==> src/rtl/regfile_dump_reader.sv <==
// regfile_dump_reader: walks an inclusive, wrapping address range over a
// combinational regfile read port and streams each word on a valid/ready
// output for debug dump, context save or scan-out.
// Optional build macro: REGDUMP_CSUM_EN appends one XOR checksum beat.
module regfile_dump_reader #(
  parameter int WIDTH = 32,
  parameter int DEPTH = 32,
  localparam int ADDR_W = (DEPTH > 1) ? $clog2(DEPTH) : 1
) (
  input  logic              clk,
  input  logic              rst,
  input  logic              start,
  input  logic [ADDR_W-1:0] first_addr,
  input  logic [ADDR_W-1:0] last_addr,
  output logic              busy,
  output logic              done,
  output logic [ADDR_W-1:0] rf_rd_addr,
  input  logic [WIDTH-1:0]  rf_rd_data,
  output logic              m_valid,
  input  logic              m_ready,
  output logic [WIDTH-1:0]  m_data,
  output logic [ADDR_W-1:0] m_addr,
  output logic              m_last,
  output logic              m_csum
);

  typedef enum logic [1:0] {
    ST_IDLE = 2'd0,
    ST_RUN  = 2'd1,
    ST_CSUM = 2'd2
  } state_t;

  localparam logic [ADDR_W:0]   DEPTH_W  = (ADDR_W+1)'(DEPTH);
  localparam logic [ADDR_W:0]   CNT_ONE  = (ADDR_W+1)'(1);
  localparam logic [ADDR_W-1:0] ADDR_ONE = ADDR_W'(1);
  localparam logic [ADDR_W-1:0] ADDR_MAX = ADDR_W'(DEPTH - 1);

  state_t              state_q, state_d;
  logic [ADDR_W-1:0]   addr_q, addr_d;
  logic [ADDR_W:0]     remain_q, remain_d;
  logic                busy_q, busy_d;
  logic                done_q, done_d;
  logic                m_valid_q, m_valid_d;
  logic [WIDTH-1:0]    m_data_q, m_data_d;
  logic [ADDR_W-1:0]   m_addr_q, m_addr_d;
  logic                m_last_q, m_last_d;
`ifdef REGDUMP_CSUM_EN
  logic                m_csum_q, m_csum_d;
  logic [WIDTH-1:0]    csum_q, csum_d;
`endif

  logic [ADDR_W:0]     span;
  logic [ADDR_W-1:0]   next_addr;
  logic                refill;

  // Word count of the requested range, wrapping modulo DEPTH when last < first.
  always_comb begin
    span = '0;
    if (last_addr >= first_addr) begin
      span = {1'b0, last_addr} - {1'b0, first_addr} + CNT_ONE;
    end else begin
      span = {1'b0, last_addr} + DEPTH_W - {1'b0, first_addr} + CNT_ONE;
    end
  end

  assign next_addr = (addr_q == ADDR_MAX) ? '0 : addr_q + ADDR_ONE;

  // Output register can take a new word when empty or being drained this cycle.
  assign refill = (!m_valid_q || m_ready) && (remain_q != '0);

  // Next-state logic for the walk FSM, address walker and output beat register.
  always_comb begin
    state_d   = state_q;
    addr_d    = addr_q;
    remain_d  = remain_q;
    busy_d    = busy_q;
    done_d    = 1'b0;
    m_valid_d = m_valid_q;
    m_data_d  = m_data_q;
    m_addr_d  = m_addr_q;
    m_last_d  = m_last_q;
`ifdef REGDUMP_CSUM_EN
    m_csum_d  = m_csum_q;
    csum_d    = csum_q;
`endif
    unique case (state_q)
      ST_IDLE: begin
        if (start && !busy_q) begin
          state_d  = ST_RUN;
          busy_d   = 1'b1;
          addr_d   = first_addr;
          remain_d = span;
`ifdef REGDUMP_CSUM_EN
          csum_d   = '0;
`endif
        end
      end
      ST_RUN: begin
        if (refill) begin
          m_valid_d = 1'b1;
          m_data_d  = rf_rd_data;
          m_addr_d  = addr_q;
          remain_d  = remain_q - CNT_ONE;
          addr_d    = next_addr;
`ifdef REGDUMP_CSUM_EN
          // The checksum beat carries the last flag, never a data beat.
          m_last_d  = 1'b0;
          csum_d    = csum_q ^ rf_rd_data;
`else
          m_last_d  = (remain_q == CNT_ONE);
`endif
        end else if (m_valid_q && m_ready) begin
`ifdef REGDUMP_CSUM_EN
          // Final data beat leaves; replace it with the checksum beat.
          m_data_d  = csum_q;
          m_addr_d  = '0;
          m_last_d  = 1'b1;
          m_csum_d  = 1'b1;
          state_d   = ST_CSUM;
`else
          m_valid_d = 1'b0;
          m_last_d  = 1'b0;
          busy_d    = 1'b0;
          done_d    = 1'b1;
          state_d   = ST_IDLE;
`endif
        end
      end
      ST_CSUM: begin
        if (m_ready) begin
          m_valid_d = 1'b0;
          m_last_d  = 1'b0;
`ifdef REGDUMP_CSUM_EN
          m_csum_d  = 1'b0;
`endif
          busy_d    = 1'b0;
          done_d    = 1'b1;
          state_d   = ST_IDLE;
        end
      end
      default: begin
        state_d = ST_IDLE;
      end
    endcase
  end

  // State and output registers; synchronous active-low reset clears everything.
  always_ff @(posedge clk) begin
    if (!rst) begin
      state_q   <= ST_IDLE;
      addr_q    <= '0;
      remain_q  <= '0;
      busy_q    <= 1'b0;
      done_q    <= 1'b0;
      m_valid_q <= 1'b0;
      m_data_q  <= '0;
      m_addr_q  <= '0;
      m_last_q  <= 1'b0;
`ifdef REGDUMP_CSUM_EN
      m_csum_q  <= 1'b0;
      csum_q    <= '0;
`endif
    end else begin
      state_q   <= state_d;
      addr_q    <= addr_d;
      remain_q  <= remain_d;
      busy_q    <= busy_d;
      done_q    <= done_d;
      m_valid_q <= m_valid_d;
      m_data_q  <= m_data_d;
      m_addr_q  <= m_addr_d;
      m_last_q  <= m_last_d;
`ifdef REGDUMP_CSUM_EN
      m_csum_q  <= m_csum_d;
      csum_q    <= csum_d;
`endif
    end
  end

  assign busy       = busy_q;
  assign done       = done_q;
  assign rf_rd_addr = addr_q;
  assign m_valid    = m_valid_q;
  assign m_data     = m_data_q;
  assign m_addr     = m_addr_q;
  assign m_last     = m_last_q;
`ifdef REGDUMP_CSUM_EN
  assign m_csum     = m_csum_q;
`else
  assign m_csum     = 1'b0;
`endif

endmodule

==> config.mk <==
export PLATFORM = ihp-sg13g2
export DESIGN_NAME = regfile_dump_reader
export DESIGN_NICKNAME = d
export VERILOG_FILES = /design/src/rtl/regfile_dump_reader.sv
export SDC_FILE = /design/constraint.sdc
export NUM_CORES = 1
export LEC_CHECK = 0
export BUFFER_PORTS_ARGS = -buffer_cell sg13g2_buf_2
export CAP_MARGIN = 20
export CORE_ASPECT_RATIO = 1.5
export CORE_MARGIN = 22
export CORE_UTILIZATION = 53
export CTS_CLUSTER_DIAMETER = 120
export DETAILED_ROUTE_END_ITERATION = 12
export PLACE_DENSITY = 0.91
export SYNTH_ARGS = -nofsm -noshare
export SYNTH_HDL_FRONTEND = slang
export SYNTH_SLANG_ARGS = --single-unit
==> constraint.sdc <==
create_clock -name clk -period 1.81 [get_ports clk]
set_clock_uncertainty 0.05 [all_clocks]
set_input_delay 0.543 -clock clk [delete_from_list [all_inputs] [get_ports clk]]
set_output_delay 0.543 -clock clk [all_outputs]
set_load 0.01 [all_outputs]
==> flow_summary.toml, run 1 <==
[run_status]
status = "finished clean"

[die]
num_io_pins = 93
rows = 31
fp.dieW_um = 123
start_util_pct = 54.1
dieArea_um2 = 20100
die_h_um = 163
tap_cells = 0
core-area_um2 = 9220

[placed_design]
hpwl_mm = 9.18
place_congestion = 0.543
placed_cells = 474
pre_cts_ws_ns = 0.0654
io_buffers = 91

[power_and_ir_drop]
p_per_area_nw_per_um2 = 408
p_leak_nw = 210
ir_drop_mv = 2.62
p_total_w = 0.00258

[cts]
cts_tree = "built"
clk_latency_ns = 0.23
clockBufferDepth = 2
clk_pin_slew_ns = 0.05
hold_buffers = 0
postCtsSetupBuffers = 0
cts_resized = 0
clock_sinks = 52
clock-root-buffer = "buf_4"
htreeDepth = 3
numCtsBuffers = 9

[sta]
slew_violations = 0
worst_slack_ns = 0.285
worst_slew_pin_slew_ns = 0.321
hold_viol = 0
max_slew_margin_pct = 87.2
finalSetupViolCount = 0
drv_fanout = 0
rsz0062_at_grt = "false"
max_freq_mhz = 656
tns_ns = 0
min_period_ns = 1.52
fin_crit_sh_pct = 84.2

[final_layout]
area_delta_synth_final_pct = 26.9
antennaDiodeCount = 0
final_layout_size_suffix_gt1_share_pct = 21.6
mostFrequentLayoutCells = "buf_2 (94), nand2_1 (87), a21oi_1 (55)"
final_common_cell = "buf_2"
final_cells = 487
nets = 531

[job]
maxCapViolCount = 0

[synthesis]
syn_inst = 326
ys_seq_elements = 52
ys_seq_area_share_pct = 51.1
synth_cell_type_count = 29
synth-main-ff-cell = "dfrbpq_1"
netlist_area_um2 = 4990
avgSynthCellArea_um2 = 15.3
ys_warn_count = 1

[worst_setup_path]
criticalPathCategory = "input pin to register"
reg2reg_depth = 6
r2r_end = "m_data[1]$_SDFFE_PN0P_"
worstSetupStartpoint = "m_ready"
arrival_ns = 1.57
cp.required_ns = 1.86
critPathCaptureType = "register"
r2r_setup_slack_ns = 0.39
endpoint = "m_data[1]$_SDFFE_PN0P_"
critical_path.max_fanout = 8
crit_path_start_kind = "input pin"
r2r-start = "busy$_SDFFE_PN0P_"

[global_route]
overflow = 0
antenna_found_initial = 0
gr-usage-all-layers_pct = 7.68
first_global_vias = 2605
grt_max_degree = 9
grt_pass1_wl_mm = 17.2

[routing]
viasPerCell = 5.52
vias = 2689
drtIter0Drc = 107
ant_nets = 0
drc = 0
drtPass1Iterations = 4
wl_per_cell_um = 22.5
wl_metal2_mm = 6.50
dr_wl_metal4_um = 254
routed_wl_mm = 11.0
routed.top_layer = "Metal5"
dr_wl_metal3_mm = 4.18

[hold_path]
holdCritPathClass = "register to register"
layer usage:
| metal | vias to the layer above | global-route usage, % |
|---|---|---|
| Metal4 | 2 | 0 |
| Metal3 | 53 | 9.90 |
| Metal2 | 1224 | 22.7 |
| Metal1 | 1410 | - |
| Metal5 | - | 0 |
through the flow:
stage                     hold WS [ns]  util, %  cell area, µm²
final                            0.253     68.7            6330
after detailed placement         0.242     67.0            6180
after global placement           0.235     67.0            6180
after CTS                        0.255     68.7            6330
after global routing             0.271     68.7            6330
after floorplan                  0.238        -            5360
worst max-delay path, stage by stage:
cell	delay (ns)
buf_2	0.07
inv_1	0.05
a221oi_1	0.31
buf_1	0.22
buf_1	0.19
nand2_1	0.09
a21oi_1	0.08
sequential cells by signal (all words and copies together) (netlist names):
name,count
rf_rd_addr,5
remain_q,6
busy,1
m_last,1
done,1
m_data,32
m_addr,5
m_valid,1
worst min-delay path by stage:
stage                                  start                  endpoint  slack (ns)  depth (start not counted)
floorplan           remain_q[4]$_SDFFE_PN0P_  remain_q[4]$_SDFFE_PN0P_        0.24                          2
global placement      m_data[6]$_SDFFE_PN0P_    m_data[6]$_SDFFE_PN0P_        0.24                          2
detailed placement   m_data[10]$_SDFFE_PN0P_   m_data[10]$_SDFFE_PN0P_        0.24                          2
CTS                  m_data[10]$_SDFFE_PN0P_   m_data[10]$_SDFFE_PN0P_        0.26                          2
global route          m_data[2]$_SDFFE_PN0P_    m_data[2]$_SDFFE_PN0P_        0.27                          2
finish               m_data[10]$_SDFFE_PN0P_   m_data[10]$_SDFFE_PN0P_        0.25                          2
power breakdown:
group,internal [W],switching [W]
Sequential,0.00167,0.0000465
Clock,0.000190,0.000240
Combinational,0.000180,0.000252
Total,0.00204,0.000538
cell families after synthesis:
| logic type | share of synthesized area [%] |
|---|---|
| buffers and inverters | 5.27 |
| flip-flops | 51.1 |
| AND/OR/NAND/NOR | 23.3 |
| other | 0.291 |
| multiplexers | 0.364 |
| XOR/XNOR | 3.20 |
| AO/OA/AOI/OAI | 16.5 |
Yosys cell counts (5+ instances only):
library cell	number	area [µm²]
nor2_1	11	79.8
buf_1	10	72.6
xor2_1	5	72.6
xnor2_1	6	87.1
nor3_1	8	72.6
inv_1	9	49.0
nand2_1	87	631
dfrbpq_1	52	2550
nand3_1	7	63.5
a21oi_1	55	499
nor2b_1	11	99.8
o21ai_1	23	209
area by class of cell:
cell class | instances | area, µm²
clock buffer | 9 | 131
inverter | 9 | 49.0
clock inverter | 4 | 21.8
fill | 476 | 2890
multi-input combinational | 243 | 2160
timing repair buffer | 117 | 1040
tie | 53 | 385
sequential | 52 | 2550
No activity file was read; power rests on OpenSTA's default activity.
==> inputs of run 2 (changes only) <==
CORE_UTILIZATION = 52   (was 53)
PLACE_DENSITY = 0.89   (was 0.91)
clock period = 1.5 ns   (was 1.81 ns; I/O delays follow)
==> run 2 against run 1 <==
  * Critical path depth down 2
  * Non-clock buffer count rose by 8
  * First-iteration DRC count is 93% higher
  * Core utilization down 0.050 points
  * Final cell count is 1.6% higher
  * Sequential share of layout area shrank 0.46 points
  * Setup slack worse by 0.12 ns
  * Combinational power up 25%
  * Sequential cell count unchanged
  * Clock-buffer cell count stayed put
  * Die area rose by 1.3%
  * Routed wire length rose by 3.1%
  * Largest power group unchanged
==> flow_summary.toml, run 2 (same netlist as run 1, synthesis figures left out) <==
[run_status]
status = "finished clean"

[sta]
min_period_ns = 1.34
finalSetupViolCount = 0
tns_ns = 0
worst_slew_pin_slew_ns = 0.291
max_freq_mhz = 749
slew_violations = 0
hold_viol = 0
drv_fanout = 0
fin_crit_sh_pct = 89.0
max_slew_margin_pct = 88.4
rsz0062_at_grt = "false"

[worst_setup_path]
reg2reg_depth = 5
criticalPathCategory = "register to register"
critPathCaptureType = "register"
slowest_delay_ns = 0.26
critical_path.max_fanout = 7
cp.depth = 5
crit_path_start_kind = "register"
r2r-start = "remain_q[2]$_SDFFE_PN0P_"
crit_family = "simple AND/OR/NAND/NOR gates"
cp_common_cell = "a221oi_1"
cp.required_ns = 1.54
path_cells = "nor4_2 > a221oi_1 > nand2b_1 > buf_1 > a221oi_1"
endpoint = "rf_rd_addr[0]$_SDFFE_PN0P_"
worstSetupStartpoint = "remain_q[2]$_SDFFE_PN0P_"
r2r_end = "rf_rd_addr[0]$_SDFFE_PN0P_"
arrival_ns = 1.37
crit_slowest_cell = "nor4_2"
worstPathBufferInverterCount = 1
r2r_setup_slack_ns = 0.16

[cts]
postCtsSetupBuffers = 0
clock_sinks = 52
clock-root-buffer = "buf_4"
cts_tree = "built"
clk_pin_slew_ns = 0.05
clockBufferDepth = 2
clk_latency_ns = 0.23
htreeDepth = 3
numCtsBuffers = 9
hold_buffers = 0

[die]
num_io_pins = 93
fp.dieW_um = 124
core-area_um2 = 9340
tap_cells = 0
dieArea_um2 = 20300
die_h_um = 164
start_util_pct = 53.4
rows = 31

[final_layout]
area_delta_synth_final_pct = 28.4
largest_reg_flops = 32
antennaDiodeCount = 0
mostFrequentLayoutCells = "buf_2 (98), nand2_1 (86), a21oi_1 (55)"
nets = 539
final_layout_size_suffix_gt1_share_pct = 22.4
final_common_cell = "buf_2"

[global_route]
grt_max_degree = 9
grt_pass1_wl_mm = 17.4
antenna_found_initial = 0
gr-usage-all-layers_pct = 7.80
first_global_vias = 2622
overflow = 0

[power_and_ir_drop]
pwr-share-clk_pct = 16.4
ir_drop_mv = 4.40
p_per_area_nw_per_um2 = 487
power.net_switching_w = 0.000649
comb_power_share_pct = 17.2
pwr-share-seq_pct = 66.4
p_int_w = 0.00247
p_total_w = 0.00312
p_sw_share_pct = 20.8
p_leak_nw = 210

[routing]
drtIter0Drc = 207
vias = 2742
ant_nets = 0
drc = 0
routed_wl_mm = 11.3
viasPerCell = 5.54
wl_per_cell_um = 22.8
drtPass1Iterations = 4

[placed_design]
hpwl_mm = 9.47
place_congestion = 0.561
io_buffers = 91

[hold_path]
holdCritPathClass = "register to register"
hold_depth = 2

[job]
maxCapViolCount = 0
==> run 2: cell types whose count changed in the layout (fill, tap and decap cells not counted), sizes merged <==
| cell | delta |
|---|---|
| buf | +8 |
==> run 2: per-layer routing <==
metal,GRT usage (%),wire (µm)
Metal4,0,551
Metal2,23.6,6710
Metal5,0,1
Metal3,9.61,4040
==> run 2: tightest hold or removal path: stages (launching register included) <==
cell      delay (ns)
dfrbpq_1        0.18
nand2_1         0.03
a21oi_1         0.05
==> run 2: final cells by class <==
type | instances | area (µm²)
Clock buffer | 9 | 131
Clock inverter | 4 | 21.8
Fill cell | 494 | 2930
Inverter | 9 | 49.0
Multi-Input combinational cell | 243 | 2170
Sequential cell | 52 | 2550
Tie cell | 53 | 385
Timing Repair Buffer | 125 | 1100
==> run 2: repair_timing <==
| item | in CTS | in global routing |
|---|---|---|
| setup endpoints to repair | 0 | 3 |
| endpoints found under the hold margin | 0 | 0 |
| resized for setup | 0 | 2 |
==> run 2: metrics by stage <==
step / hold slack [ns] / area (µm²) / setup WS, ns / std cells / util [%]
final: 0.249 / 6410 / 0.165 / 495 / 68.6
after global routing: 0.269 / 6410 / 0.0500 / 495 / 68.6
after CTS: 0.252 / 6400 / 0.103 / 495 / 68.5
after detailed placement: 0.238 / 6250 / -0.0380 / 482 / 66.9
after global placement: 0.234 / 6250 / 0.0271 / 482 / 66.9
after floorplan: 0.238 / 5360 / 0.192 / 377 / -
==> run 2: worst min path at each step <==
stage	from	end	slack (ns)
2_1_floorplan	remain_q[4]$_SDFFE_PN0P_	remain_q[4]$_SDFFE_PN0P_	0.24
3_3_place_gp	m_addr[1]$_SDFFE_PN0P_	m_addr[1]$_SDFFE_PN0P_	0.23
3_5_place_dp	m_data[24]$_SDFFE_PN0P_	m_data[24]$_SDFFE_PN0P_	0.24
4_1_cts	m_data[24]$_SDFFE_PN0P_	m_data[24]$_SDFFE_PN0P_	0.25
5_1_grt	m_data[0]$_SDFFE_PN0P_	m_data[0]$_SDFFE_PN0P_	0.27
6_report	m_data[1]$_SDFFE_PN0P_	m_data[1]$_SDFFE_PN0P_	0.25
==> run 2: power by group through the flow <==
stage / registers [W] / logic, W / clock network (W)
global placement: 0.00209 / 0.000511 / 0
floorplan: 0.00211 / 0.000313 / 0
global route: 0.00208 / 0.000596 / 0.000583
finish: 0.00207 / 0.000538 / 0.000512
CTS: 0.00207 / 0.000532 / 0.000535
detailed placement: 0.00210 / 0.000529 / 0
==> inputs of run 3 (changes only) <==
PLACE_DENSITY = 0.92   (was 0.89)
==> run 3 against run 2 <==
  * Critical path depth rose by 1
  * Setup slack got worse by 0.014 ns
  * Total power rose by 0.62%
  * Clock power rose by 2%
  * Largest power group unchanged
==> flow_summary.toml, run 3 (same netlist as run 1, synthesis figures left out) <==
[job]
maxCapViolCount = 0

[cts]
clk_pin_slew_ns = 0.05
htreeDepth = 3
clock_sinks = 52
clock-root-buffer = "buf_4"
hold_buffers = 0
numCtsBuffers = 9
cts_tree = "built"
clk_latency_ns = 0.24
clockBufferDepth = 2

[final_layout]
mostFrequentLayoutCells = "buf_2 (104), nand2_1 (86), a21oi_1 (55)"
largest_reg_flops = 32
fillers = 468
final_common_cell = "buf_2"
final_layout_size_suffix_gt1_share_pct = 23.4
nets = 540
antennaDiodeCount = 0
postLayoutCellArea_um2 = 6420
area_delta_synth_final_pct = 28.7

[power_and_ir_drop]
pwr-share-seq_pct = 66.1
p_leak_nw = 212
pwr-share-clk_pct = 16.7
comb_power_share_pct = 17.3
ir_drop_mv = 6.05
p_per_area_nw_per_um2 = 489
p_total_w = 0.00314
p_sw_share_pct = 21.1
p_int_w = 0.00248
power.net_switching_w = 0.000663

[worst_setup_path]
critical_path.max_fanout = 6
criticalPathCategory = "register to register"
path_cells = "nor4_2 > a221oi_1 > buf_2 > nor2_1 > o21ai_1 > a21oi_1"
worstPathBufferInverterCount = 1
cp.required_ns = 1.56
reg2reg_depth = 6
arrival_ns = 1.41
critPathCaptureType = "register"
crit_slowest_cell = "nor4_2"
slowest_delay_ns = 0.24
crit_family = "simple AND/OR/NAND/NOR gates"
crit_path_start_kind = "register"
cp.depth = 6

[die]
dieArea_um2 = 20300
start_util_pct = 53.4
die_h_um = 164
core-area_um2 = 9340
tap_cells = 0
num_io_pins = 93
rows = 31
fp.dieW_um = 124

[sta]
slew_violations = 0
finalSetupViolCount = 0
hold_viol = 0
max_freq_mhz = 741
worst_slew_pin_slew_ns = 0.265
min_period_ns = 1.35
fin_crit_sh_pct = 90.0
drv_fanout = 0
tns_ns = 0
max_slew_margin_pct = 89.4
rsz0062_at_grt = "false"

[global_route]
antenna_found_initial = 0
grt_max_degree = 9
grt_pass1_wl_mm = 17.5
first_global_vias = 2701
overflow = 0
gr-usage-all-layers_pct = 7.87

[hold_path]
hold_depth = 2
holdCritPathClass = "register to register"

[run_status]
status = "finished clean"

[routing]
ant_nets = 0
wl_per_cell_um = 22.8
drtPass1Iterations = 4
drc = 0
drtIter0Drc = 157
routed_wl_mm = 11.3
vias = 2715
viasPerCell = 5.47

[placed_design]
hpwl_mm = 9.39
dpl_cell_area_um2 = 6270
io_buffers = 91
place_congestion = 0.546
## run 3: path summary, 6_finish.rpt
path,startpoint,endpoint,slack [ns]
setup reg to reg,remain_q[2]$_SDFFE_PN0P_,remain_q[2]$_SDFFE_PN0P_,0.15
setup / recovery,remain_q[2]$_SDFFE_PN0P_,remain_q[2]$_SDFFE_PN0P_,0.15
hold reg to reg,m_addr[0]$_SDFFE_PN0P_,m_addr[0]$_SDFFE_PN0P_,0.25
hold / removal,m_addr[0]$_SDFFE_PN0P_,m_addr[0]$_SDFFE_PN0P_,0.25
## run 3: worst reg2reg max path, stage delays in order, from the launching register on
cell and delay, ns:
dfrbpq_1 0.22, nor4_2 0.24, a221oi_1 0.14, buf_2 0.14
nor2_1 0.23, o21ai_1 0.13, a21oi_1 0.08
## run 3: layer usage
metal	global-route usage [%]	vias to the layer above	part of all wire, %	wire length [µm]
Metal1	-	1423	-	-
Metal3	10.1	64	38	4290
Metal2	23.4	1228	59	6640
Metal5	0	-	0	0
Metal4	0	0	3.3	378
## run 3: power by group through the flow
stage / Sequential (W) / Combinational, W / Clock, W
4_1_cts: 0.00208 / 0.000534 / 0.000539
5_1_grt: 0.00208 / 0.000601 / 0.000597
3_5_place_dp: 0.00210 / 0.000532 / 0
3_3_place_gp: 0.00210 / 0.000514 / 0
2_1_floorplan: 0.00211 / 0.000313 / 0
6_report: 0.00208 / 0.000542 / 0.000524
## run 3: cell type report
cell class | instances | area (µm²) | area share, %
Multi-Input combinational cell | 243 | 2170 | 33.8
Inverter | 9 | 49.0 | 0.763
Sequential cell | 52 | 2550 | 39.7
Timing Repair Buffer | 126 | 1120 | 17.4
Tie cell | 53 | 385 | 5.99
Clock inverter | 4 | 21.8 | 0.339
Clock buffer | 9 | 131 | 2.03
## run 3: timing repair
item                       4_1_cts  5_1_grt
resized for setup                0        1
setup endpoints to repair        0        2
setup buffers                    0        0
## run 3: stage by stage
step / worst slack [ns] / util, % / std cells / hold slack [ns]
2_1_floorplan: 0.192 / - / 377 / 0.238
3_3_place_gp: 0.0570 / 67.1 / 483 / 0.232
3_5_place_dp: 0.0141 / 67.1 / 483 / 0.238
4_1_cts: 0.125 / 68.7 / 496 / 0.252
5_1_grt: 0.0427 / 68.8 / 496 / 0.271
6_report: 0.151 / 68.8 / 496 / 0.252
